Note: the PDK is modified. The flow below ran on ASAP7 with modified .lib files, in which the cells' delays, pin capacitances and power were randomly rescaled. The results are therefore not those of the original ASAP7. The other PDK files (.lef, .gds, wire RC) are unchanged.

[config.mk]
export PLATFORM = asap7
export DESIGN_NAME = q5_seq_driver
export DESIGN_NICKNAME = d
export VERILOG_FILES = /design/src/rtl/q5_seq_driver.sv
export SDC_FILE = /design/constraint.sdc
export NUM_CORES = 1
export LEC_CHECK = 0
export BC_NLDM_LIB_FILES = /design/modified/asap7sc7p5t_AO_RVT_FF_nldm_211120.lib /design/modified/asap7sc7p5t_INVBUF_RVT_FF_nldm_220122.lib /design/modified/asap7sc7p5t_OA_RVT_FF_nldm_211120.lib /design/modified/asap7sc7p5t_SIMPLE_RVT_FF_nldm_211120.lib /design/modified/asap7sc7p5t_SEQ_RVT_FF_nldm_220123.lib
export BUFFER_PORTS_ARGS = -buffer_cell BUFx2_ASAP7_75t_R
export CAP_MARGIN = 30
export CORE_MARGIN = 1
export CORE_UTILIZATION = 45
export CORNER = BC
export CTS_CLUSTER_SIZE = 20
export DETAILED_ROUTE_END_ITERATION = 12
export GPL_ROUTABILITY_DRIVEN = 1
export PLACE_DENSITY = 0.66
export SYNTH_ARGS = -nofsm -noshare
export SYNTH_HDL_FRONTEND = slang
export SYNTH_SLANG_ARGS = --single-unit
[constraint.sdc]
# times in ps, capacitances in fF
create_clock -name clk -period 190 [get_ports clk]
set_input_delay 9.5 -clock clk [delete_from_list [all_inputs] [get_ports clk]]
set_output_delay 9.5 -clock clk [all_outputs]
set_load 1 [all_outputs]
[src/rtl/q5_seq_driver.sv]
// Bring-up driver for the Q5 two-input sequential machine: resets it, plays the
// fixed 8-step X1/X2 sequence and scores the sampled Z1/Z2 against the golden table.
module q5_seq_driver #(
  parameter int SETTLE_CYCLES = 4
) (
  input  logic       clk,
  input  logic       rst,
  input  logic       start,
  input  logic       z1,
  input  logic       z2,
  output logic       x1,
  output logic       x2,
  output logic       dut_rst,
  output logic       busy,
  output logic       done,
  output logic       pass,
  output logic [3:0] err_count,
  output logic       err_valid,
  output logic [2:0] first_err_idx,
  output logic [2:0] vec_idx
);

  typedef enum logic [2:0] {IDLE, MRST, APPLY, SAMPLE, DONE} state_t;

  localparam logic [3:0] SETTLE_LOAD = 4'(SETTLE_CYCLES - 1);

  state_t     state;
  logic [3:0] settle_cnt;
  logic       mismatch;

  function automatic logic [1:0] vec_x(input logic [2:0] i);
    case (i)
      3'd0: vec_x = 2'b00;
      3'd1: vec_x = 2'b01;
      3'd2: vec_x = 2'b11;
      3'd3: vec_x = 2'b01;
      3'd4: vec_x = 2'b00;
      3'd5: vec_x = 2'b10;
      3'd6: vec_x = 2'b11;
      default: vec_x = 2'b01;
    endcase
  endfunction

  function automatic logic [1:0] vec_z(input logic [2:0] i);
    case (i)
      3'd2: vec_z = 2'b11;
      3'd3: vec_z = 2'b10;
      3'd4: vec_z = 2'b10;
      3'd5: vec_z = 2'b01;
      default: vec_z = 2'b00;
    endcase
  endfunction

  // Z is taken straight from the machine at the SAMPLE edge.
  assign mismatch = ({z1, z2} != vec_z(vec_idx));

  always_ff @(posedge clk or posedge rst) begin
    if (rst) begin
      state         <= IDLE;
      settle_cnt    <= '0;
      x1            <= 1'b0;
      x2            <= 1'b0;
      dut_rst       <= 1'b0;
      busy          <= 1'b0;
      done          <= 1'b0;
      pass          <= 1'b0;
      err_count     <= '0;
      err_valid     <= 1'b0;
      first_err_idx <= '0;
      vec_idx       <= '0;
    end else begin
      dut_rst <= 1'b0;
      unique case (state)
        IDLE, DONE: begin
          if (start) begin
            state         <= MRST;
            dut_rst       <= 1'b1;
            busy          <= 1'b1;
            done          <= 1'b0;
            pass          <= 1'b0;
            err_count     <= '0;
            err_valid     <= 1'b0;
            first_err_idx <= '0;
            vec_idx       <= '0;
            {x1, x2}      <= 2'b00;
          end
        end
        MRST: begin
          state      <= APPLY;
          {x1, x2}   <= vec_x(3'd0);
          settle_cnt <= SETTLE_LOAD;
        end
        APPLY: begin
          if (settle_cnt == 4'd0) state <= SAMPLE;
          else settle_cnt <= settle_cnt - 4'd1;
        end
        SAMPLE: begin
          if (mismatch) begin
            err_count <= err_count + 4'd1;
            if (!err_valid) begin
              err_valid     <= 1'b1;
              first_err_idx <= vec_idx;
            end
          end
          if (vec_idx == 3'd7) begin
            state    <= DONE;
            busy     <= 1'b0;
            done     <= 1'b1;
            // err_count has not absorbed this step's result yet.
            pass     <= (err_count == 4'd0) && !mismatch;
            {x1, x2} <= 2'b00;
          end else begin
            state      <= APPLY;
            vec_idx    <= vec_idx + 3'd1;
            {x1, x2}   <= vec_x(vec_idx + 3'd1);
            settle_cnt <= SETTLE_LOAD;
          end
        end
        default: state <= IDLE;
      endcase
    end
  end

endmodule

[asap7_excerpts/config.mk]
# Some lines of asap7/config.mk
# A value set with ?= is a default, which the design's own settings replace.
export DONT_USE_CELLS          = *x1p*_ASAP7* *xp*_ASAP7*
export DONT_USE_CELLS          += SDF* ICG*
export PLACE_DENSITY ?= 0.60
export MIN_ROUTING_LAYER       ?= M2
export MIN_CLK_ROUTING_LAYER   ?= M4
export MAX_ROUTING_LAYER       ?= M7
[asap7_excerpts/tech.lef]
# Some lines of asap7/lef/asap7_tech_1x_201209.lef
LAYER M1
  TYPE ROUTING ;
  DIRECTION VERTICAL ;
  PITCH 0.036 ;
  WIDTH 0.018 ;
END M1
LAYER M2
  TYPE ROUTING ;
  DIRECTION HORIZONTAL ;
  WIDTH 0.018 ;
  PITCH 0.045 0.036 ;
END M2
LAYER M3
  TYPE ROUTING ;
  DIRECTION VERTICAL ;
  PITCH 0.036 ;
  WIDTH 0.018 ;
END M3
LAYER M4
  TYPE ROUTING ;
  DIRECTION HORIZONTAL ;
  PITCH 0.048 ;
  WIDTH 0.024 ;
END M4
LAYER M5
  TYPE ROUTING ;
  DIRECTION VERTICAL ;
  PITCH 0.048 ;
  WIDTH 0.024 ;
END M5
LAYER M6
  TYPE ROUTING ;
  DIRECTION HORIZONTAL ;
  PITCH 0.064 ;
  WIDTH 0.032 ;
END M6
LAYER M7
  TYPE ROUTING ;
  DIRECTION VERTICAL ;
  PITCH 0.064 ;
  WIDTH 0.032 ;
  TYPE ROUTING ;
  DIRECTION VERTICAL ;
END M7
# Some lines of asap7/lef/asap7sc7p5t_28_R_1x_220121a.lef
SITE asap7sc7p5t
  CLASS CORE ;
  SIZE 0.054 BY 0.270 ;
END asap7sc7p5t
[asap7_excerpts/setRC.tcl]
# Some lines of asap7/setRC.tcl
# Resistance in kohm and capacitance in fF, per um of wire. Final timing uses extracted values instead.
set_layer_rc -layer M2 -resistance 4.62311E-02 -capacitance 1.84542E-01
set_layer_rc -layer M3 -resistance 3.63251E-02 -capacitance 1.53955E-01
set_layer_rc -layer M4 -resistance 2.03083E-02 -capacitance 1.89434E-01
set_layer_rc -layer M5 -resistance 1.93005E-02 -capacitance 1.71593E-01
set_layer_rc -layer M6 -resistance 1.18619E-02 -capacitance 1.76146E-01
set_layer_rc -layer M7 -resistance 1.25311E-02 -capacitance 1.47030E-01
set_wire_rc -signal -resistance 3.23151E-02 -capacitance 1.73323E-01
set_wire_rc -clock -resistance 5.13971E-02 -capacitance 1.44549E-01
[asap7_excerpts/modified/cells.lib]
/* modified .lib: these are not the original PDK's values */
/* An excerpt, not the whole library; the values are the modified ones that the flow read. Cells:
   for some kinds of gate, the type with the most instances after synthesis of the first run. Some
   cells of the worst setup path after synthesis of the first run are included. Some of that path's
   arcs have their delay table, with only the index points near the path's slews and loads. Of an
   arc's conditions, only those that set its delay on the path are kept. Further tables are
   examples, with their first few index points only. All files have the units and conditions of the
   first. Everything else is left out. */
/* /design/modified/asap7sc7p5t_AO_RVT_FF_nldm_211120.lib (modified) */
library (asap7sc7p5t_AO_RVT_FF_nldm_211120) {
  delay_model : table_lookup;
  capacitive_load_unit (1,ff);
  leakage_power_unit : "1pW";
  time_unit : "1ps";
  voltage_unit : "1V";
  input_threshold_pct_fall : 50;
  input_threshold_pct_rise : 50;
  nom_voltage : 0.77;
  output_threshold_pct_fall : 50;
  output_threshold_pct_rise : 50;
  slew_lower_threshold_pct_fall : 10;
  slew_lower_threshold_pct_rise : 10;
  slew_upper_threshold_pct_fall : 90;
  slew_upper_threshold_pct_rise : 90;
  lu_table_template (delay_template_7x7_x1) {
    variable_1 : input_net_transition;
    variable_2 : total_output_net_capacitance;
  }
  power_lut_template (power_template_7x7_x1) {
    variable_1 : input_transition_time;
    variable_2 : total_output_net_capacitance;
  }
  cell (AO221x2_ASAP7_75t_R) {
    area : 0.16038;
    pin (Y) {
      direction : output;
      function : "(A1 * A2) + (B1 * B2) + (C)";
      timing () {
        related_pin : "C";
        timing_sense : positive_unate;
        timing_type : combinational;
        when : "(A1 * !A2 * B1 * !B2)";
        cell_fall (delay_template_7x7_x1) {
          index_1 ("5, 10");
          index_2 ("1.44, 2.88");
          values ( \
            "19.2048, 21.4187", \
            "20.054, 22.2661" \
          );
        }
      }
    }
    pin (A1) {
      direction : input;
      capacitance : 0.717803;
      rise_capacitance : 0.707872;
      fall_capacitance : 0.717803;
    }
    pin (A2) {
      direction : input;
      capacitance : 0.670518;
      rise_capacitance : 0.667646;
      fall_capacitance : 0.670518;
    }
    pin (B1) {
      direction : input;
      capacitance : 0.781762;
      rise_capacitance : 0.781641;
      fall_capacitance : 0.781762;
    }
    pin (B2) {
      direction : input;
      capacitance : 0.735869;
      rise_capacitance : 0.735869;
      fall_capacitance : 0.729444;
    }
    pin (C) {
      direction : input;
      capacitance : 0.731577;
      rise_capacitance : 0.721582;
      fall_capacitance : 0.731577;
    }
  }
  cell (AO32x1_ASAP7_75t_R) {
    area : 0.11664;
    leakage_power () {
      value : 72.9444;
    }
    pin (Y) {
      direction : output;
      function : "(A1 * A2 * A3) + (B1 * B2)";
      internal_power () {
        related_pin : "B2";
        when : "(!A1 * !A2 * !A3 * B1)";
        rise_power (power_template_7x7_x1) {
          index_1 ("5, 10");
          index_2 ("0.72, 1.44, 2.88");
          values ( \
            "0.0728711, 0.0755222, 0.0785305", \
            "0.0707974, 0.0732631, 0.0762485" \
          );
        }
      }
    }
    pin (A1) {
      direction : input;
      capacitance : 0.761628;
      rise_capacitance : 0.754915;
      fall_capacitance : 0.761628;
    }
    pin (A2) {
      direction : input;
      capacitance : 0.64354;
      rise_capacitance : 0.64354;
      fall_capacitance : 0.638952;
    }
    pin (A3) {
      direction : input;
      capacitance : 0.708904;
      rise_capacitance : 0.708904;
      fall_capacitance : 0.70395;
    }
    pin (B1) {
      direction : input;
      capacitance : 0.665695;
      rise_capacitance : 0.664668;
      fall_capacitance : 0.665695;
    }
    pin (B2) {
      direction : input;
      capacitance : 0.607032;
      rise_capacitance : 0.607032;
      fall_capacitance : 0.599998;
    }
  }
}
/* /design/modified/asap7sc7p5t_INVBUF_RVT_FF_nldm_220122.lib (modified) */
library (asap7sc7p5t_INVBUF_RVT_FF_nldm_211120) {
  lu_table_template (delay_template_7x7_x1) {
    variable_1 : input_net_transition;
    variable_2 : total_output_net_capacitance;
  }
  power_lut_template (power_template_7x7_x1) {
    variable_1 : input_transition_time;
    variable_2 : total_output_net_capacitance;
  }
  cell (BUFx2_ASAP7_75t_R) {
    area : 0.0729;
    leakage_power () {
      value : 87.8484;
    }
    pin (Y) {
      direction : output;
      function : "A";
    }
    pin (A) {
      direction : input;
      capacitance : 0.623205;
      rise_capacitance : 0.623205;
      fall_capacitance : 0.622842;
    }
  }
  cell (BUFx6f_ASAP7_75t_R) {
    area : 0.1458;
    pin (Y) {
      direction : output;
      function : "A";
      timing () {
        related_pin : "A";
        timing_sense : positive_unate;
        timing_type : combinational;
        cell_fall (delay_template_7x7_x1) {
          index_1 ("10, 20");
          index_2 ("2.88, 5.76, 11.52");
          values ( \
            "11.494, 12.8863, 15.2607", \
            "14.1389, 15.5528, 17.8837" \
          );
        }
      }
    }
    pin (A) {
      direction : input;
      capacitance : 1.43981;
      rise_capacitance : 1.43981;
      fall_capacitance : 1.43599;
    }
  }
  cell (INVx1_ASAP7_75t_R) {
    area : 0.04374;
    leakage_power () {
      value : 46.315;
    }
    pin (Y) {
      direction : output;
      function : "!A";
      timing () {
        related_pin : "A";
        timing_sense : negative_unate;
        timing_type : combinational;
        cell_rise (delay_template_7x7_x1) {
          index_1 ("5, 10, 20");
          index_2 ("0.72, 1.44");
          values ( \
            "3.86104, 5.32916", \
            "4.9598, 6.57931", \
            "6.51475, 8.66595" \
          );
        }
      }
      internal_power () {
        related_pin : "A";
        rise_power (power_template_7x7_x1) {
          index_1 ("5, 10");
          index_2 ("0.72, 1.44");
          values ( \
            "0.145186, 0.149528", \
            "0.139789, 0.142403" \
          );
        }
      }
    }
    pin (A) {
      direction : input;
      capacitance : 0.629019;
      rise_capacitance : 0.628984;
      fall_capacitance : 0.629019;
    }
  }
}
/* /design/modified/asap7sc7p5t_OA_RVT_FF_nldm_211120.lib (modified) */
library (asap7sc7p5t_OA_RVT_FF_nldm_211120) {
  lu_table_template (delay_template_7x7_x1) {
    variable_1 : input_net_transition;
    variable_2 : total_output_net_capacitance;
  }
  cell (OA211x2_ASAP7_75t_R) {
    area : 0.11664;
    pin (Y) {
      direction : output;
      function : "(A1 * B * C) + (A2 * B * C)";
      timing () {
        related_pin : "B";
        timing_sense : positive_unate;
        timing_type : combinational;
        when : "(A1 * A2 * C)";
        cell_fall (delay_template_7x7_x1) {
          index_1 ("5, 10, 20");
          index_2 ("1.44, 2.88");
          values ( \
            "29.918, 33.2863", \
            "31.7708, 35.1352", \
            "35.4302, 38.7994" \
          );
        }
      }
    }
    pin (A1) {
      direction : input;
      capacitance : 0.676458;
      rise_capacitance : 0.670799;
      fall_capacitance : 0.676458;
    }
    pin (A2) {
      direction : input;
      capacitance : 0.713024;
      rise_capacitance : 0.712584;
      fall_capacitance : 0.713024;
    }
    pin (B) {
      direction : input;
      capacitance : 0.546271;
      rise_capacitance : 0.546271;
      fall_capacitance : 0.537864;
    }
    pin (C) {
      direction : input;
      capacitance : 0.559076;
      rise_capacitance : 0.559076;
      fall_capacitance : 0.548928;
    }
  }
  cell (OA21x2_ASAP7_75t_R) {
    area : 0.10206;
    leakage_power () {
      value : 121.945;
    }
    pin (Y) {
      direction : output;
      function : "(A1 * B) + (A2 * B)";
    }
    pin (A1) {
      direction : input;
      capacitance : 0.772946;
      rise_capacitance : 0.76265;
      fall_capacitance : 0.772946;
    }
    pin (A2) {
      direction : input;
      capacitance : 0.810612;
      rise_capacitance : 0.810612;
      fall_capacitance : 0.810526;
    }
    pin (B) {
      direction : input;
      capacitance : 0.795401;
      rise_capacitance : 0.795401;
      fall_capacitance : 0.786565;
    }
  }
}
/* /design/modified/asap7sc7p5t_SIMPLE_RVT_FF_nldm_211120.lib (modified) */
library (asap7sc7p5t_SIMPLE_RVT_FF_nldm_250407) {
  lu_table_template (delay_template_7x7) {
    variable_1 : input_net_transition;
    variable_2 : total_output_net_capacitance;
  }
  cell (AND3x1_ASAP7_75t_R) {
    area : 0.08748;
    cell_leakage_power : 50.2962;
    leakage_power () {
      value : 50.2962;
    }
    pin (Y) {
      direction : output;
      function : "(A * B * C)";
    }
    pin (A) {
      direction : input;
      capacitance : 0.672922;
      rise_capacitance : 0.671995;
      fall_capacitance : 0.672922;
    }
    pin (B) {
      direction : input;
      capacitance : 0.63082;
      rise_capacitance : 0.63082;
      fall_capacitance : 0.619314;
    }
    pin (C) {
      direction : input;
      capacitance : 0.66478;
      rise_capacitance : 0.66478;
      fall_capacitance : 0.652482;
    }
  }
  cell (AND5x1_ASAP7_75t_R) {
    area : 0.11664;
    pin (Y) {
      direction : output;
      function : "(A * B * C * D * E)";
      timing () {
        related_pin : "C";
        timing_sense : positive_unate;
        timing_type : combinational;
        cell_fall (delay_template_7x7) {
          index_1 ("10, 20, 40, 80");
          index_2 ("5.76, 11.52");
          values ( \
            "29.0431, 42.4394", \
            "32.3485, 45.7583", \
            "37.6643, 51.0844", \
            "45.0276, 58.4997" \
          );
        }
      }
    }
    pin (A) {
      direction : input;
      capacitance : 0.582754;
      rise_capacitance : 0.580831;
      fall_capacitance : 0.582754;
    }
    pin (B) {
      direction : input;
      capacitance : 0.53667;
      rise_capacitance : 0.53667;
      fall_capacitance : 0.526235;
    }
    pin (C) {
      direction : input;
      capacitance : 0.535215;
      rise_capacitance : 0.535215;
      fall_capacitance : 0.52385;
    }
    pin (D) {
      direction : input;
      capacitance : 0.534883;
      rise_capacitance : 0.534883;
      fall_capacitance : 0.522895;
    }
    pin (E) {
      direction : input;
      capacitance : 0.577217;
      rise_capacitance : 0.577217;
      fall_capacitance : 0.564334;
    }
  }
  cell (NAND2x1_ASAP7_75t_R) {
    area : 0.08748;
    cell_leakage_power : 75.2135;
    leakage_power () {
      value : 75.2135;
    }
    pin (Y) {
      direction : output;
      function : "(!A) + (!B)";
      timing () {
        related_pin : "A";
        timing_sense : negative_unate;
        timing_type : combinational;
        cell_rise (delay_template_7x7) {
          index_1 ("5, 10");
          index_2 ("0.72, 1.44");
          values ( \
            "9.92632, 12.4892", \
            "12.0243, 14.6025" \
          );
        }
      }
    }
    pin (A) {
      direction : input;
      capacitance : 1.42425;
      rise_capacitance : 1.42425;
      fall_capacitance : 1.37981;
    }
    pin (B) {
      direction : input;
      capacitance : 1.42633;
      rise_capacitance : 1.4242;
      fall_capacitance : 1.42633;
    }
  }
  cell (NOR2x1_ASAP7_75t_R) {
    area : 0.08748;
    cell_leakage_power : 49.084;
    leakage_power () {
      value : 49.084;
    }
    pin (Y) {
      direction : output;
      function : "(!A * !B)";
      timing () {
        related_pin : "A";
        timing_sense : negative_unate;
        timing_type : combinational;
        cell_rise (delay_template_7x7) {
          index_1 ("5, 10");
          index_2 ("0.72, 1.44");
          values ( \
            "7.89409, 10.0919", \
            "9.31204, 11.58" \
          );
        }
      }
    }
    pin (A) {
      direction : input;
      capacitance : 1.38359;
      rise_capacitance : 1.33699;
      fall_capacitance : 1.38359;
    }
    pin (B) {
      direction : input;
      capacitance : 1.40232;
      rise_capacitance : 1.40232;
      fall_capacitance : 1.39983;
    }
  }
  cell (OR2x2_ASAP7_75t_R) {
    area : 0.08748;
    pin (Y) {
      direction : output;
      function : "(A) + (B)";
      timing () {
        related_pin : "A";
        timing_sense : positive_unate;
        timing_type : combinational;
        cell_fall (delay_template_7x7) {
          index_1 ("5, 10, 20");
          index_2 ("1.44, 2.88");
          values ( \
            "18.947, 21.7481", \
            "20.299, 23.0978", \
            "22.8467, 25.6467" \
          );
        }
      }
    }
    pin (A) {
      direction : input;
      capacitance : 0.717649;
      rise_capacitance : 0.701889;
      fall_capacitance : 0.717649;
    }
    pin (B) {
      direction : input;
      capacitance : 0.715053;
      rise_capacitance : 0.715053;
      fall_capacitance : 0.714339;
    }
  }
  cell (OR3x1_ASAP7_75t_R) {
    area : 0.08748;
    cell_leakage_power : 58.2454;
    leakage_power () {
      value : 58.2454;
    }
    pin (Y) {
      direction : output;
      function : "(A) + (B) + (C)";
    }
    pin (A) {
      direction : input;
      capacitance : 0.817119;
      rise_capacitance : 0.817119;
      fall_capacitance : 0.815584;
    }
    pin (B) {
      direction : input;
      capacitance : 0.766484;
      rise_capacitance : 0.751825;
      fall_capacitance : 0.766484;
    }
    pin (C) {
      direction : input;
      capacitance : 0.807835;
      rise_capacitance : 0.791454;
      fall_capacitance : 0.807835;
    }
  }
  cell (TIEHIx1_ASAP7_75t_R) {
    area : 0.04374;
    cell_leakage_power : 0.977276;
    leakage_power () {
      value : 0.977276;
    }
    pin (H) {
      direction : output;
      function : "1";
    }
  }
  cell (XNOR2x1_ASAP7_75t_R) {
    area : 0.17496;
    cell_leakage_power : 109.125;
    leakage_power () {
      value : 109.125;
    }
    pin (Y) {
      direction : output;
      function : "(A * B) + (!A * !B)";
      timing () {
        related_pin : "A";
        timing_sense : non_unate;
        timing_type : combinational;
        cell_rise (delay_template_7x7) {
          index_1 ("5, 10, 20");
          index_2 ("0.72, 1.44, 2.88");
          values ( \
            "9.63742, 12.2126, 17.161", \
            "11.676, 14.2026, 19.1471", \
            "14.8949, 18.0271, 23.3104" \
          );
        }
      }
    }
    pin (A) {
      direction : input;
      capacitance : 1.84934;
      rise_capacitance : 1.80024;
      fall_capacitance : 1.84934;
    }
    pin (B) {
      direction : input;
      capacitance : 1.86916;
      rise_capacitance : 1.85345;
      fall_capacitance : 1.86916;
    }
  }
}
/* /design/modified/asap7sc7p5t_SEQ_RVT_FF_nldm_220123.lib (modified) */
library (asap7sc7p5t_SEQ_RVT_FF_nldm_220123) {
  lu_table_template (delay_template_7x7) {
    variable_1 : input_net_transition;
    variable_2 : total_output_net_capacitance;
  }
  power_lut_template (passive_power_template_7x1) {
    variable_1 : input_transition_time;
  }
  cell (DFFASRHQNx1_ASAP7_75t_R) {
    area : 0.37908;
    leakage_power () {
      value : 251.686;
    }
    pin (QN) {
      direction : output;
      function : "IQN";
      timing () {
        related_pin : "CLK";
        timing_sense : non_unate;
        timing_type : rising_edge;
        cell_fall (delay_template_7x7) {
          index_1 ("5, 10, 20");
          index_2 ("0.72, 1.44");
          values ( \
            "38.3485, 42.4627", \
            "39.9573, 44.0768", \
            "42.8996, 47.0126" \
          );
        }
      }
    }
    pin (CLK) {
      direction : input;
      capacitance : 0.558499;
      rise_capacitance : 0.558499;
      fall_capacitance : 0.558283;
      internal_power () {
        when : "(!D * !RESETN * !SETN * !QN)";
        rise_power (passive_power_template_7x1) {
          index_1 ("5, 10");
          values ( \
            "0.2676, 0.263728" \
          );
        }
      }
    }
    pin (D) {
      direction : input;
      capacitance : 0.692006;
      rise_capacitance : 0.692006;
      fall_capacitance : 0.688767;
    }
    pin (RESETN) {
      direction : input;
      capacitance : 0.891229;
      rise_capacitance : 0.891229;
      fall_capacitance : 0.888336;
    }
    pin (SETN) {
      direction : input;
      capacitance : 1.29255;
      rise_capacitance : 1.28994;
      fall_capacitance : 1.29255;
    }
    ff (IQN,IQNN) {
      clear : "!SETN";
      clocked_on : "CLK";
      next_state : "!D";
      preset : "!RESETN";
    }
  }
}
The following results are with the modified .lib, not the original.
* Word-level counts from Yosys, hierarchy flattened
Cells that the tools add are included.
Word-level totals: flip-flop bits (word level) 24, input port bits 5, output and inout bits 17, logic and storage cells 90
Operators by class: add/subtract/negate cells 3, eq/ne operators 21, multiplexer cells 34, reduce and logical (&&, ||, !) cells 20
Operator list (number):
- 3-bit == test, second input constant | 7
- 3-bit 2-to-1 mux | 7
- 4-bit 2-to-1 mux | 4
- 3-bit by 2-bit == test with 1-bit output, second input constant | 5
- 2-bit inequality test, second input constant | 7
- 2-bit case mux with 3 select lines | 2
- 3-bit case mux with 2 select lines | 2
- 3-bit case mux with 4 select lines | 1
- 4-bit case mux with 3 select lines | 1
- 3-bit AND reduction | 4
- 1-bit 2-to-1 mux | 10
- 4-bit zero test | 2
- 1-bit case mux with 2 select lines | 4
- 4-bit case mux with 2 select lines | 1
- 2-bit OR reduction | 4
- 3-bit zero test | 2
- 1-bit case mux with 3 select lines | 2
- 3-bit nonzero test | 2
- 4-bit by 1-bit adder with 4-bit output, second input constant | 1
- 2-bit AND reduction | 2
- 4-bit AND reduction | 1
- 4-bit by 1-bit subtractor with 4-bit output, second input constant | 1
- 3-bit by 1-bit adder with 3-bit output, second input constant | 1
- 3-bit by 1-bit == test with 1-bit output, second input constant | 1
- 4 further kinds | 4

* Depth between registers and ports, before layout
Gate-level depths: netlist of the first run.
depth in word-level cells 8, mapped depth 7, depth with buffers taken out 5

* Worst setup path after synthesis of the first run
Ideal clock, no wire load.
path kind reg-to-reg, start reg vec_idx[1], end reg err_count[1], setup time 5.5 ps, arrival 189.7 ps, slack -5.2 ps, cell stages (with the launch flop) 7, buffers on the path 1, period minus slack after synthesis 195.2 ps, cells stage by stage DFFASRHQNx1 BUFx6f OR2x2 OA211x2 OR3x2 AND5x1 AO221x2
Between the ends: word-level cells in the longest chain between the ends 6, elaborated cells on any way between the ends 9
RTL lines:
- start: declaration | line 20 | output logic [2:0] vec_idx
- start signal: assignment | line 114 | vec_idx <= vec_idx + 3'd1;
- 3-bit == test or 3-bit by 2-bit == test with 1-bit output (tied branches) | line 45 | case (i)
- 2-bit OR reduction (no line)
- 2-bit case mux with 3 select lines * | line 45
- 2-bit inequality test * | line 55 | assign mismatch = ({z1, z2} != vec_z(vec_idx));
- 2-bit inequality test (no line) *
- 3-bit AND reduction (no line) *
- end signal: assignment | line 99 | err_count <= err_count + 4'd1;
- end: declaration | line 17 | output logic [3:0] err_count,
Every way passes the cells marked *; elsewhere a longest branch is shown, timed or not. A chain may end at the register's enable or synchronous reset.

* Worst setup path in the final report of the first run
start reg vec_idx[1], end reg err_count[2]
The elaborated chain is that of the path after synthesis.

* The excerpt's cells in the synthesized netlist of the first run
Instances and area:
- INVx1 | number 25, area 1.094 um^2
- DFFASRHQNx1 | number 24, area 9.098 um^2
- AND3x1 | number 9, area 0.787 um^2
- AO32x1 | number 8, area 0.933 um^2
- OA21x2 | number 7, area 0.714 um^2
- OR3x1 | number 7, area 0.612 um^2
- NAND2x1 | number 6, area 0.525 um^2
- BUFx2 | number 5, area 0.364 um^2
- NOR2x1 | number 4, area 0.350 um^2
- OR2x2 | number 4, area 0.350 um^2
- AND5x1 | number 2, area 0.233 um^2
- OA211x2 | number 2, area 0.233 um^2
- XNOR2x1 | number 1, area 0.175 um^2
- AO221x2 | number 1, area 0.160 um^2
- BUFx6f | number 1, area 0.146 um^2
- TIEHIx1 | number 1, area 0.044 um^2
- other types (18) | number 39, area 4.447 um^2
- total | number 146, area 20.266 um^2

* Cell delays on the worst setup path before layout of the first run
Ideal clock, no wire load.
Start of the path: path kind reg-to-reg, clock arrival at the launching flip-flop 0.0 ps
Arc by arc:
- DFFASRHQNx1 | pins CLK->QN, transitions rise->fall, input transition 0.0 ps, output load 1.44 fF, arc delay 40.8 ps, output arrival 40.8 ps
- BUFx6f | pins A->Y, transitions fall->fall, input transition 20.0 ps, output load 6.49 fF, arc delay 15.8 ps, output arrival 56.7 ps
- OR2x2 | pins A->Y, transitions fall->fall, input transition 8.0 ps, output load 0.54 fF, arc delay 18.0 ps, output arrival 74.7 ps
- OA211x2 | pins B->Y, transitions fall->fall, input transition 6.6 ps, output load 2.54 fF, arc delay 33.1 ps, output arrival 107.7 ps
- OR3x2 | pins B->Y, transitions fall->fall, input transition 16.4 ps, output load 7.06 fF, arc delay 40.9 ps, output arrival 148.6 ps
- AND5x1 | pins C->Y, transitions fall->fall, input transition 27.5 ps, output load 0.73 fF, arc delay 22.6 ps, output arrival 171.2 ps
- AO221x2 | pins C->Y, transitions fall->fall, input transition 7.2 ps, output load 0.69 fF, arc delay 18.4 ps, output arrival 189.7 ps
End of the path: arrival 189.7 ps, data required time 184.5 ps, slack -5.2 ps

The following results are with the modified .lib, not the original.
==> flow_summary.yaml, run 1 <==
worst_setup_path:
  path_depth: 7
  cp-start-kind: "flip-flop"
  required_ps: 222
  crit_path_cell_trace: "BUFx3 > OR2x2 > OA211x2 > OR3x2 > BUFx3 > AO31x2 > AO32x1"
  slowest_stage: "DFFASRHQNx1"
  cpLargestDelayFamily: "compound AO/OA/AOI/OAI gates"
  cp_common_cell: "BUFx3"
  worst-setup-path-type: "flip-flop to flip-flop"
  reg2reg_depth: 7
  ff2ff_setup_slack_ps: -6
  rr_endpoint: "err_count[2]"
  cp.arrival_ps: 227
  cp_num_buf_inv: 2
  crit_path_end_kind: "flip-flop"
  slowest_delay_ps: 45
  reg2reg_from: "vec_idx[1]"
  cp_max_fo: 7
layout:
  postLayoutCoreUtil_pct: 59.3
  drive_gt1_share_pct: 36.4
  fin_cells: 254
  layout.nets: 213
  n_fill_cell: 255
  multi_input_area_um2: 9.19
  syn2layout_area_growth_pct: 25.9
  design_area_um2: 25.5
  num_antenna_cells: 0
  seq_area_um2: 9.10
run_status:
  run_status: "finished with violations"
  violations: "negative setup slack"
synth:
  async_flop_share_pct: 100
  synth_top_area_share_pct: 44.9
  synth_flop_cell: "DFFASRHQNx1"
  synthTopCellsByArea: "DFFASRHQNx1 (45%), INVx1 (5.4%), AO32x1 (4.6%)"
  ys.warnings.count: 1
  ys_seq_elements: 24
  ys_types: 34
  synth_top_area_cell: "DFFASRHQNx1"
  yosysSeqAreaShare_pct: 44.9
  syn_area_um2: 20.3
  syn_area_per_cell_um2: 0.139
  synth_most_common_cell: "INVx1"
  netlist_instances: 146
  synth_commonest_cells: "INVx1 (25), DFFASRHQNx1 (24), AND3x1 (9)"
min_path:
  min_from: "start"
  whs_path_depth: 4
  hp-class: "input port to flip-flop"
  min_to: "state[2]"
floorplanning:
  num_rows: 24
  die_area_um2: 75.9
  dieWidth_um: 8.71
  io_pins: 22
  start_util_pct: 47.1
  core_area_um2: 43.0
  die_y_um: 8.71
global_route:
  grt_pass1_wl_um: 660
  grt_pass1_vias: 1517
  grt_usage_pct: 6.65
  grt_max_degree: 25
  grt-ovfl-total: 0
pwr:
  p_per_area_mw_per_mm2: 38600
  ir_drop_v: 0.00590
  p_leak_nw: 13.2
cts:
  tritoncts: "done"
  clk_latency_ps: 32
  cts_max_path_buffers: 2
  htreeDepth: 1
  cts_root_buffer: "BUFx2"
  cts_setup_buffers: 0
  post_cts_resize_count: 0
  clkTransAtPathRegs_ps: 27
  cts_sinks: 24
  cts_buffers: 3
timing:
  slew_headroom_pct: 62.8
  fmax_mhz: 5110
  drv_slew: 0
  setup-violations-final: 7
  final-hold-violation-count: 0
  setup_slack_ps: -5.57
  clock_skew_ps: 3.52
  period_share_pct: 103
  rsz0062_at_grt: "yes"
  tightest_slew_ps: 119
  period_minus_slack_ps: 196
routing:
  wire_per_inst_um: 1.54
  route.detailed.drc: 0
  antenna_left: 0
  num_vias: 1581
  wl_m2_um: 151
  wl_m4_um: 30
  m3_length_um: 193
  routed_via_density: 6.22
  dr.pass1.iters: 2
  drt-total-wl_um: 390
  drtIter0Drc: 9
job:
  cap_violations: 0
placement:
  place_hpwl_um: 307
  gp_congestion: 0.489
  dpl_cell_area_um2: 25.1
  dp_slack_ps: -2.43
  dp_cells: 248
  port_buffers: 21
[final cells by class]
cell class              count  share of cell area, %
clock buffers               3                  0.857
tie cells                  24                   4.11
well taps                  48                   5.49
flip-flops and latches     24                   35.7
inverters                  27                   4.86
multi-input cells          86                   36.0
repair buffers             42                   13.0
[where the power goes]
| group | internal [mW] | switching, mW |
|---|---|---|
| logic | 0.256 | 0.364 |
| clock network | 0.0194 | 0.0589 |
| registers | 0.222 | 0.0638 |
| total | 0.497 | 0.487 |
[tightest hold or removal path: cells and delay by family]
kind,cells,cell delay (ps)
AND/OR/NAND/NOR,2,21
buffers and inverters,2,20
[how the worst max path moves through the flow]
| stage | start | slack, ps | end |
|---|---|---|---|
| 2_1_floorplan | vec_idx[1] | -4 | err_count[1] |
| 3_3_place_gp | vec_idx[1] | -0.7 | err_count[1] |
| 3_5_place_dp | vec_idx[1] | -2 | err_count[1] |
| 4_1_cts | vec_idx[1] | -3 | err_count[2] |
| 5_1_grt | vec_idx[1] | -7 | err_count[2] |
| 6_report | vec_idx[1] | -6 | err_count[2] |
[cells by family (layout without fill, tap and decap cells)]
family	count (synthesis)	in the layout	share of synthesized area (%)
buf+inv	35	72	9.64
xor+xnor	2	2	1.65
simple gates	47	47	21.7
other cells	1	24	0.216
compound gates	37	37	21.9
flops	24	24	44.9
[per-layer routing]
layer,part of all wire [%],GRT usage [%],up-vias
M6,0,0,0
M3,49,13.6,80
M7,0,0,-
M5,3.8,2.38,0
M2,39,14.5,886
M4,7.7,1.84,15
M1,-,-,600
[sequential cells by signal, indices dropped and copies added, names as in the netlist]
register	flops
pass	1
err_valid	1
vec_idx	3
err_count	4
x1	1
dut_rst	1
busy	1
done	1
first_err_idx	3
state	3
x2	1
settle_cnt	4
[placed cells by master, fill, tap and decap left out, types with 2 or more instances in the layout]
cell type / count
BUFx2: 27
INVx1: 25
DFFASRHQNx1: 24
TIEHIx1: 24
BUFx3: 18
AND3x1: 9
AO32x1: 8
AO21x1: 8
OA21x2: 7
NAND2x1: 6
OR3x1: 6
AND2x2: 5
OR2x2: 4
AND4x1: 4
NOR2x1: 4
OAI21x1: 4
OA211x2: 2
AND5x1: 2
OR3x2: 2
AO31x2: 2
OR4x1: 2
AOI21x1: 2
AND4x2: 2
[metrics by stage]
step | setup TNS [ps] | hold WS, ps | power (mW)
6_report | -21.5 | 4.67 | 0.984
5_1_grt | -37.3 | 4.42 | 1.02
4_1_cts | -11.7 | 3.68 | 0.988
3_5_place_dp | -7.25 | 24.9 | 0.909
3_3_place_gp | -1.96 | 24.2 | 0.899
2_1_floorplan | -3.92 | 11.6 | 0.755
[timing repair]
action,in CTS,in global routing
setup endpoints to repair,6,8
pin swaps,2,6
endpoints found under the hold margin,18,0
hold buffers,3,0
No activity file was read; power rests on OpenSTA's default activity.
==> run 2, diff against run 1 <==
--- a/config.mk
+++ b/config.mk
@@ -8,13 +8,15 @@
 export BC_NLDM_LIB_FILES = /design/modified/asap7sc7p5t_AO_RVT_FF_nldm_211120.lib /design/modified/asap7sc7p5t_INVBUF_RVT_FF_nldm_220122.lib /design/modified/asap7sc7p5t_OA_RVT_FF_nldm_211120.lib /design/modified/asap7sc7p5t_SIMPLE_RVT_FF_nldm_211120.lib /design/modified/asap7sc7p5t_SEQ_RVT_FF_nldm_220123.lib
 export BUFFER_PORTS_ARGS = -buffer_cell BUFx2_ASAP7_75t_R
 export CAP_MARGIN = 30
+export CORE_ASPECT_RATIO = 0.8
 export CORE_MARGIN = 1
 export CORE_UTILIZATION = 45
 export CORNER = BC
 export CTS_CLUSTER_SIZE = 20
 export DETAILED_ROUTE_END_ITERATION = 12
 export GPL_ROUTABILITY_DRIVEN = 1
-export PLACE_DENSITY = 0.66
+export GPL_TIMING_DRIVEN = 0
+export PLACE_DENSITY = 0.64
 export SYNTH_ARGS = -nofsm -noshare
 export SYNTH_HDL_FRONTEND = slang
 export SYNTH_SLANG_ARGS = --single-unit
==> constraint.sdc (replaced) <==
# times in ps, capacitances in fF
create_clock -name clk -period 210 [get_ports clk]
set_input_delay 10.5 -clock clk [delete_from_list [all_inputs] [get_ports clk]]
set_output_delay 10.5 -clock clk [all_outputs]
set_load 1 [all_outputs]
The following results are with the modified .lib, not the original.
==> run 2 against run 1 <==
The run now ends clean; worst setup slack improved by 11 ps; cell count decreased by 4.7%; global-route usage decreased by 0.56 points; clock-buffer cell count increased by 1; utilization decreased by 0.45 points; cell area decreased by 2.6%; combinational power decreased by 13%; critical endpoint is now err_count[1]; largest cell class unchanged; highest routed layer unchanged.
==> flow_summary.yaml, run 2 (synthesis gave the netlist of run 1 again) <==
global_route:
  grt_busiest_layer: "M2"
  grt_max_degree: 25
  grt_pass1_vias: 1400
  global_route.usage.m4_pct: 2.39
  grt_usage_pct: 6.09
  grt_pass1_wl_um: 622
  grt-ovfl-total: 0
  grt_use_m2_pct: 13.9
  m3_usage_pct: 12.2
worst_setup_path:
  ff2ff_setup_slack_ps: 5
  required_ps: 229
  crit_path_cell_trace: "BUFx6f > OR2x2 > OA211x2 > NOR3x1 > OA33x2 > AO221x2"
  reg2reg_from: "vec_idx[1]"
  cp_max_fo: 7
  cpLargestDelayFamily: "compound AO/OA/AOI/OAI gates"
  cp-endpoint: "err_count[1]"
  reg2reg_depth: 6
  slowest_delay_ps: 49
  worst-setup-path-type: "flip-flop to flip-flop"
  rr_endpoint: "err_count[1]"
  slowest_stage: "DFFASRHQNx1"
  crit_path_end_kind: "flip-flop"
  cp_num_buf_inv: 1
  cp.arrival_ps: 224
  path_depth: 6
  startpoint: "vec_idx[1]"
  cp-start-kind: "flip-flop"
timing:
  setup_slack_ps: 5.20
  period_share_pct: 97.5
  rsz0062_at_grt: "no"
  period_minus_slack_ps: 205
  drv_slew: 0
  tightest_slew_ps: 124
  clock_skew_ps: 4.06
  final-hold-violation-count: 0
  whs_ps: 3.94
  tns_ps: 0
  fmax_mhz: 4880
  setup-violations-final: 0
  slew_headroom_pct: 61.1
routing:
  num_vias: 1520
  wl_m2_um: 153
  m3_length_um: 182
  drt-total-wl_um: 374
  routed_via_density: 6.28
  dr.pass1.iters: 3
  wire_per_inst_um: 1.55
  route.detailed.drc: 0
  drtIter0Drc: 30
  wl_m4_um: 26
  antenna_left: 0
layout:
  drive_gt1_share_pct: 34.5
  layout.nets: 206
  multi_input_area_um2: 9.19
  num_antenna_cells: 0
  postLayoutCoreUtil_pct: 58.8
  n_fill_cell: 251
  final_cell_mix: "BUFx2 (32), INVx1 (25), DFFASRHQNx1 (24), TIEHIx1 (24), AND3x1 (9)"
  fin_cells: 242
  largestRegisters: "err_count (4), settle_cnt (4)"
  syn2layout_area_growth_pct: 22.7
  final_common_cell: "BUFx2"
  seq_area_um2: 9.10
  design_area_um2: 24.9
floorplanning:
  die_y_um: 8.00
  io_pins: 22
  die_area_um2: 76.0
  start_util_pct: 48.0
  core_area_um2: 42.3
  dieWidth_um: 9.50
  num_rows: 21
job:
  cap_violations: 0
pwr:
  ir_drop_v: 0.00983
  p_leak_nw: 12.4
  totalPowerFinal_uw: 876
  p_per_area_mw_per_mm2: 35200
cts:
  clkTransAtPathRegs_ps: 29
  cts_root_buffer: "BUFx2"
  cts_sinks: 24
  cts_max_path_buffers: 2
  htreeDepth: 1
  cts_buffers: 3
  clk_latency_ps: 33
  tritoncts: "done"
run_status:
  run_status: "finished, final reports clean"
placement:
  place_hpwl_um: 279
  port_buffers: 21
  dp_slack_ps: 5.00
  dpl_cell_area_um2: 24.0
  dp_cells: 232
  gp_congestion: 0.512
min_path:
  hp-class: "input port to flip-flop"
## run 2: worst min-delay path: cells and delay by family
| family | cells | cell delay [ps] |
|---|---|---|
| buf+inv | 2 | 20 |
| simple gates | 2 | 20 |
## run 2: report_power, final
group	internal [mW]	switching, mW	total (mW)
combinational	0.212	0.326	0.538
clock	0.0277	0.0569	0.0846
sequential	0.201	0.0530	0.254
total	0.440	0.436	0.876
## run 2: what timing repair did
item | 4_1_cts | 5_1_grt
setup endpoints to repair | 0 | 2
setup buffers | 0 | 3
gates resized for setup | 0 | 1
endpoints found under the hold margin | 10 | 0
hold buffers | 3 | 0
## run 2: layer usage
layer  vias up  part of all wire [%]
M1         588                     -
M2         850                    41
M3          68                    49
M4          14                   7.0
M5           0                   2.9
M6           0                     0
M7           -                     0
## run 2: area by class of cell
type / instances / area share (%)
Tap cell: 42 / 4.93
Sequential cell: 24 / 36.6
Clock buffer: 4 / 1.35
Inverter: 27 / 4.99
Buffer: 8 / 2.87
Multi-Input combinational cell: 86 / 37.0
Tie cell: 24 / 4.22
Timing Repair Buffer: 27 / 8.09
## run 2: worst min-delay path by stage
| stage | depth (start not counted) | start | slack (ps) | end |
|---|---|---|---|---|
| after floorplan | 1 | start | 13 | state[0] |
| after global placement | 2 | start | 25 | state[0] |
| after detailed placement | 2 | start | 26 | state[0] |
| after CTS | 4 | start | 3 | state[2] |
| after global routing | 4 | start | 4 | state[2] |
| final | 4 | start | 4 | state[2] |
==> run 3, diff against run 2 <==
--- a/config.mk
+++ b/config.mk
@@ -5,6 +5,7 @@
 export SDC_FILE = /design/constraint.sdc
 export NUM_CORES = 1
 export LEC_CHECK = 0
+export ABC_AREA = 1
 export BC_NLDM_LIB_FILES = /design/modified/asap7sc7p5t_AO_RVT_FF_nldm_211120.lib /design/modified/asap7sc7p5t_INVBUF_RVT_FF_nldm_220122.lib /design/modified/asap7sc7p5t_OA_RVT_FF_nldm_211120.lib /design/modified/asap7sc7p5t_SIMPLE_RVT_FF_nldm_211120.lib /design/modified/asap7sc7p5t_SEQ_RVT_FF_nldm_220123.lib
 export BUFFER_PORTS_ARGS = -buffer_cell BUFx2_ASAP7_75t_R
 export CAP_MARGIN = 30
@@ -16,7 +17,7 @@
 export DETAILED_ROUTE_END_ITERATION = 12
 export GPL_ROUTABILITY_DRIVEN = 1
 export GPL_TIMING_DRIVEN = 0
-export PLACE_DENSITY = 0.64
+export PLACE_DENSITY = 0.63
 export SYNTH_ARGS = -nofsm -noshare
 export SYNTH_HDL_FRONTEND = slang
 export SYNTH_SLANG_ARGS = --single-unit
The following results are with the modified .lib, not the original.
==> run 3 against run 2 <==
Clock skew shrank 1.0 ps; sequential power grew 4%; worst setup slack gained 8.3 ps; sequential share of layout area shrank 0.96 points; via count shrank 4.1%; global-route usage is essentially flat.
==> flow_summary.yaml, run 3 <==
cts:
  clk_latency_ps: 33
  cts_max_path_buffers: 2
  tritoncts: "done"
  cts_root_buffer: "BUFx2"
  cts_sinks: 24
  htreeDepth: 1
  clkTransAtPathRegs_ps: 29
  cts_buffers: 3
timing:
  setup-violations-final: 0
  drv_slew: 0
  slew_headroom_pct: 62.1
  tns_ps: 0
  period_share_pct: 93.6
  rsz0062_at_grt: "no"
  clock_skew_ps: 3.04
  whs_ps: 6.24
  period_minus_slack_ps: 196
  fmax_mhz: 5090
  final-hold-violation-count: 0
  tightest_slew_ps: 121
placement:
  gp_congestion: 0.506
  port_buffers: 21
  dpl_cell_area_um2: 25.1
  place_hpwl_um: 291
job:
  cap_violations: 0
worst_setup_path:
  worst-setup-path-type: "flip-flop to flip-flop"
  cp-start-kind: "flip-flop"
  required_ps: 231
  cp_common_cell: "INVx2"
  reg2reg_from: "vec_idx[2]"
  rr_endpoint: "err_count[3]"
  reg2reg_depth: 11
  cp_max_fo: 8
  cp_num_buf_inv: 5
  crit_path_cell_trace: "BUFx6f > INVx8 > AND3x2 > INVx2 > AOI21x1 > INVx2 > AOI22x1 > INVx2 > AOI21x1 > AND2x4 > AO21x2"
  startpoint: "vec_idx[2]"
  crit_path_end_kind: "flip-flop"
  slowest_stage: "DFFASRHQNx1"
  ff2ff_setup_slack_ps: 14
  cp-endpoint: "err_count[3]"
  cpLargestDelayFamily: "flip-flops"
  slowest_delay_ps: 49
  path_depth: 11
  cp.arrival_ps: 217
routing:
  m3_length_um: 182
  drt-total-wl_um: 369
  antenna_left: 0
  wire_per_inst_um: 1.44
  wl_m4_um: 28
  wl_m2_um: 149
  drtIter0Drc: 19
  routed_via_density: 5.67
  route.detailed.drc: 0
  dr.pass1.iters: 2
  num_vias: 1458
global_route:
  grt_max_degree: 25
  grt_pass1_vias: 1370
  grt_pass1_wl_um: 616
  grt_usage_pct: 6.05
  grt-ovfl-total: 0
synth:
  netlist_instances: 163
  ys.warnings.count: 1
  ys_seq_elements: 24
  syn_area_um2: 21.3
  async_flop_share_pct: 100
  synthTopCellsByArea: "DFFASRHQNx1 (43%), INVx1 (8.4%), AOI21x1 (7.7%)"
  synth_top_area_share_pct: 42.8
  synth_top_area_cell: "DFFASRHQNx1"
  yosysSeqAreaShare_pct: 42.8
  ys_types: 29
  syn_area_per_cell_um2: 0.130
  synth_most_common_cell: "INVx1"
  synth_flop_cell: "DFFASRHQNx1"
  synth_commonest_cells: "INVx1 (41), DFFASRHQNx1 (24), AOI21x1 (14)"
layout:
  postLayoutCoreUtil_pct: 56.4
  num_antenna_cells: 0
  largestRegisters: "err_count (4), settle_cnt (4)"
  drive_gt1_share_pct: 30.0
  final_common_cell: "INVx1"
  design_area_um2: 25.5
  layout.nets: 219
  final_cell_mix: "INVx1 (41), BUFx2 (27), DFFASRHQNx1 (24), TIEHIx1 (24), AOI21x1 (14)"
  syn2layout_area_growth_pct: 20.1
min_path:
  whs_path_depth: 4
  hp-class: "input port to flip-flop"
floorplanning:
  start_util_pct: 47.0
  io_pins: 22
  num_rows: 22
  dieWidth_um: 9.68
  core_area_um2: 45.2
  die_area_um2: 78.9
  die_y_um: 8.15
run_status:
  run_status: "finished, final reports clean"
pwr:
  p_per_area_mw_per_mm2: 40500
  ir_drop_v: 0.0102
  p_leak_nw: 13.0
==> run 3: tightest hold or removal path, cell delays in order <==
cell and delay [ps]:
BUFx2 10, AO31x2 13, AOI22x1 7, AO32x1 13
==> run 3: how the worst min path moves through the flow <==
stage	from	slack [ps]	endpoint
floorplan	rst	22	busy
global placement	start	38	dut_rst
detailed placement	start	39	dut_rst
CTS	z2	5	pass
global route	z2	5	pass
finish	z2	6	pass
==> run 3: per-stage QoR <==
stage	total power, mW	setup slack [ps]	std cells
global placement	0.947	23.0	251
detailed placement	0.958	21.0	251
floorplan	0.851	30.1	186
CTS	1.04	16.8	257
global route	1.08	9.49	257
finish	1.03	13.5	257
==> run 3: report_power, final <==
part / internal [mW] / switching (mW)
sequential: 0.206 / 0.0593
clock: 0.0206 / 0.0602
combinational: 0.234 / 0.455
total: 0.461 / 0.574
==> run 3: cell families after synthesis <==
kind of cell | after synthesis | synth area share, %
xor gates and xnor gates | 2 | 1.51
buffers and inverters | 55 | 14.8
AOI/OAI and AO/OA | 43 | 23.8
other | 1 | 0.206
and+or+nand+nor | 38 | 16.9
DFF | 24 | 42.8
==> run 3: per-layer routing <==
layer	up-vias	global-route usage (%)	part of all wire (%)
M1	579	-	-
M2	805	13.6	40
M3	64	12.1	49
M4	10	2.73	7.6
M5	0	1.19	2.4
M6	0	0	0
M7	-	0	0
==> run 3: repair_timing <==
item / 4_1_cts / 5_1_grt
resized for setup: 0 / 0
hold buffers: 2 / 0
setup buffers: 0 / 0
endpoints found under the hold margin: 11 / 0
setup endpoints to repair: 0 / 0
==> run 3: cell type report <==
type | count | area [um2]
fill | 254 | 19.7
sequential | 24 | 9.10
multi-input combinational | 83 | 8.97
inverter | 49 | 2.41
timing repair buffer | 23 | 1.68
tap | 44 | 1.28
tie | 24 | 1.05
buffer | 6 | 0.744
clock buffer | 3 | 0.219
clock inverter | 1 | 0.0875
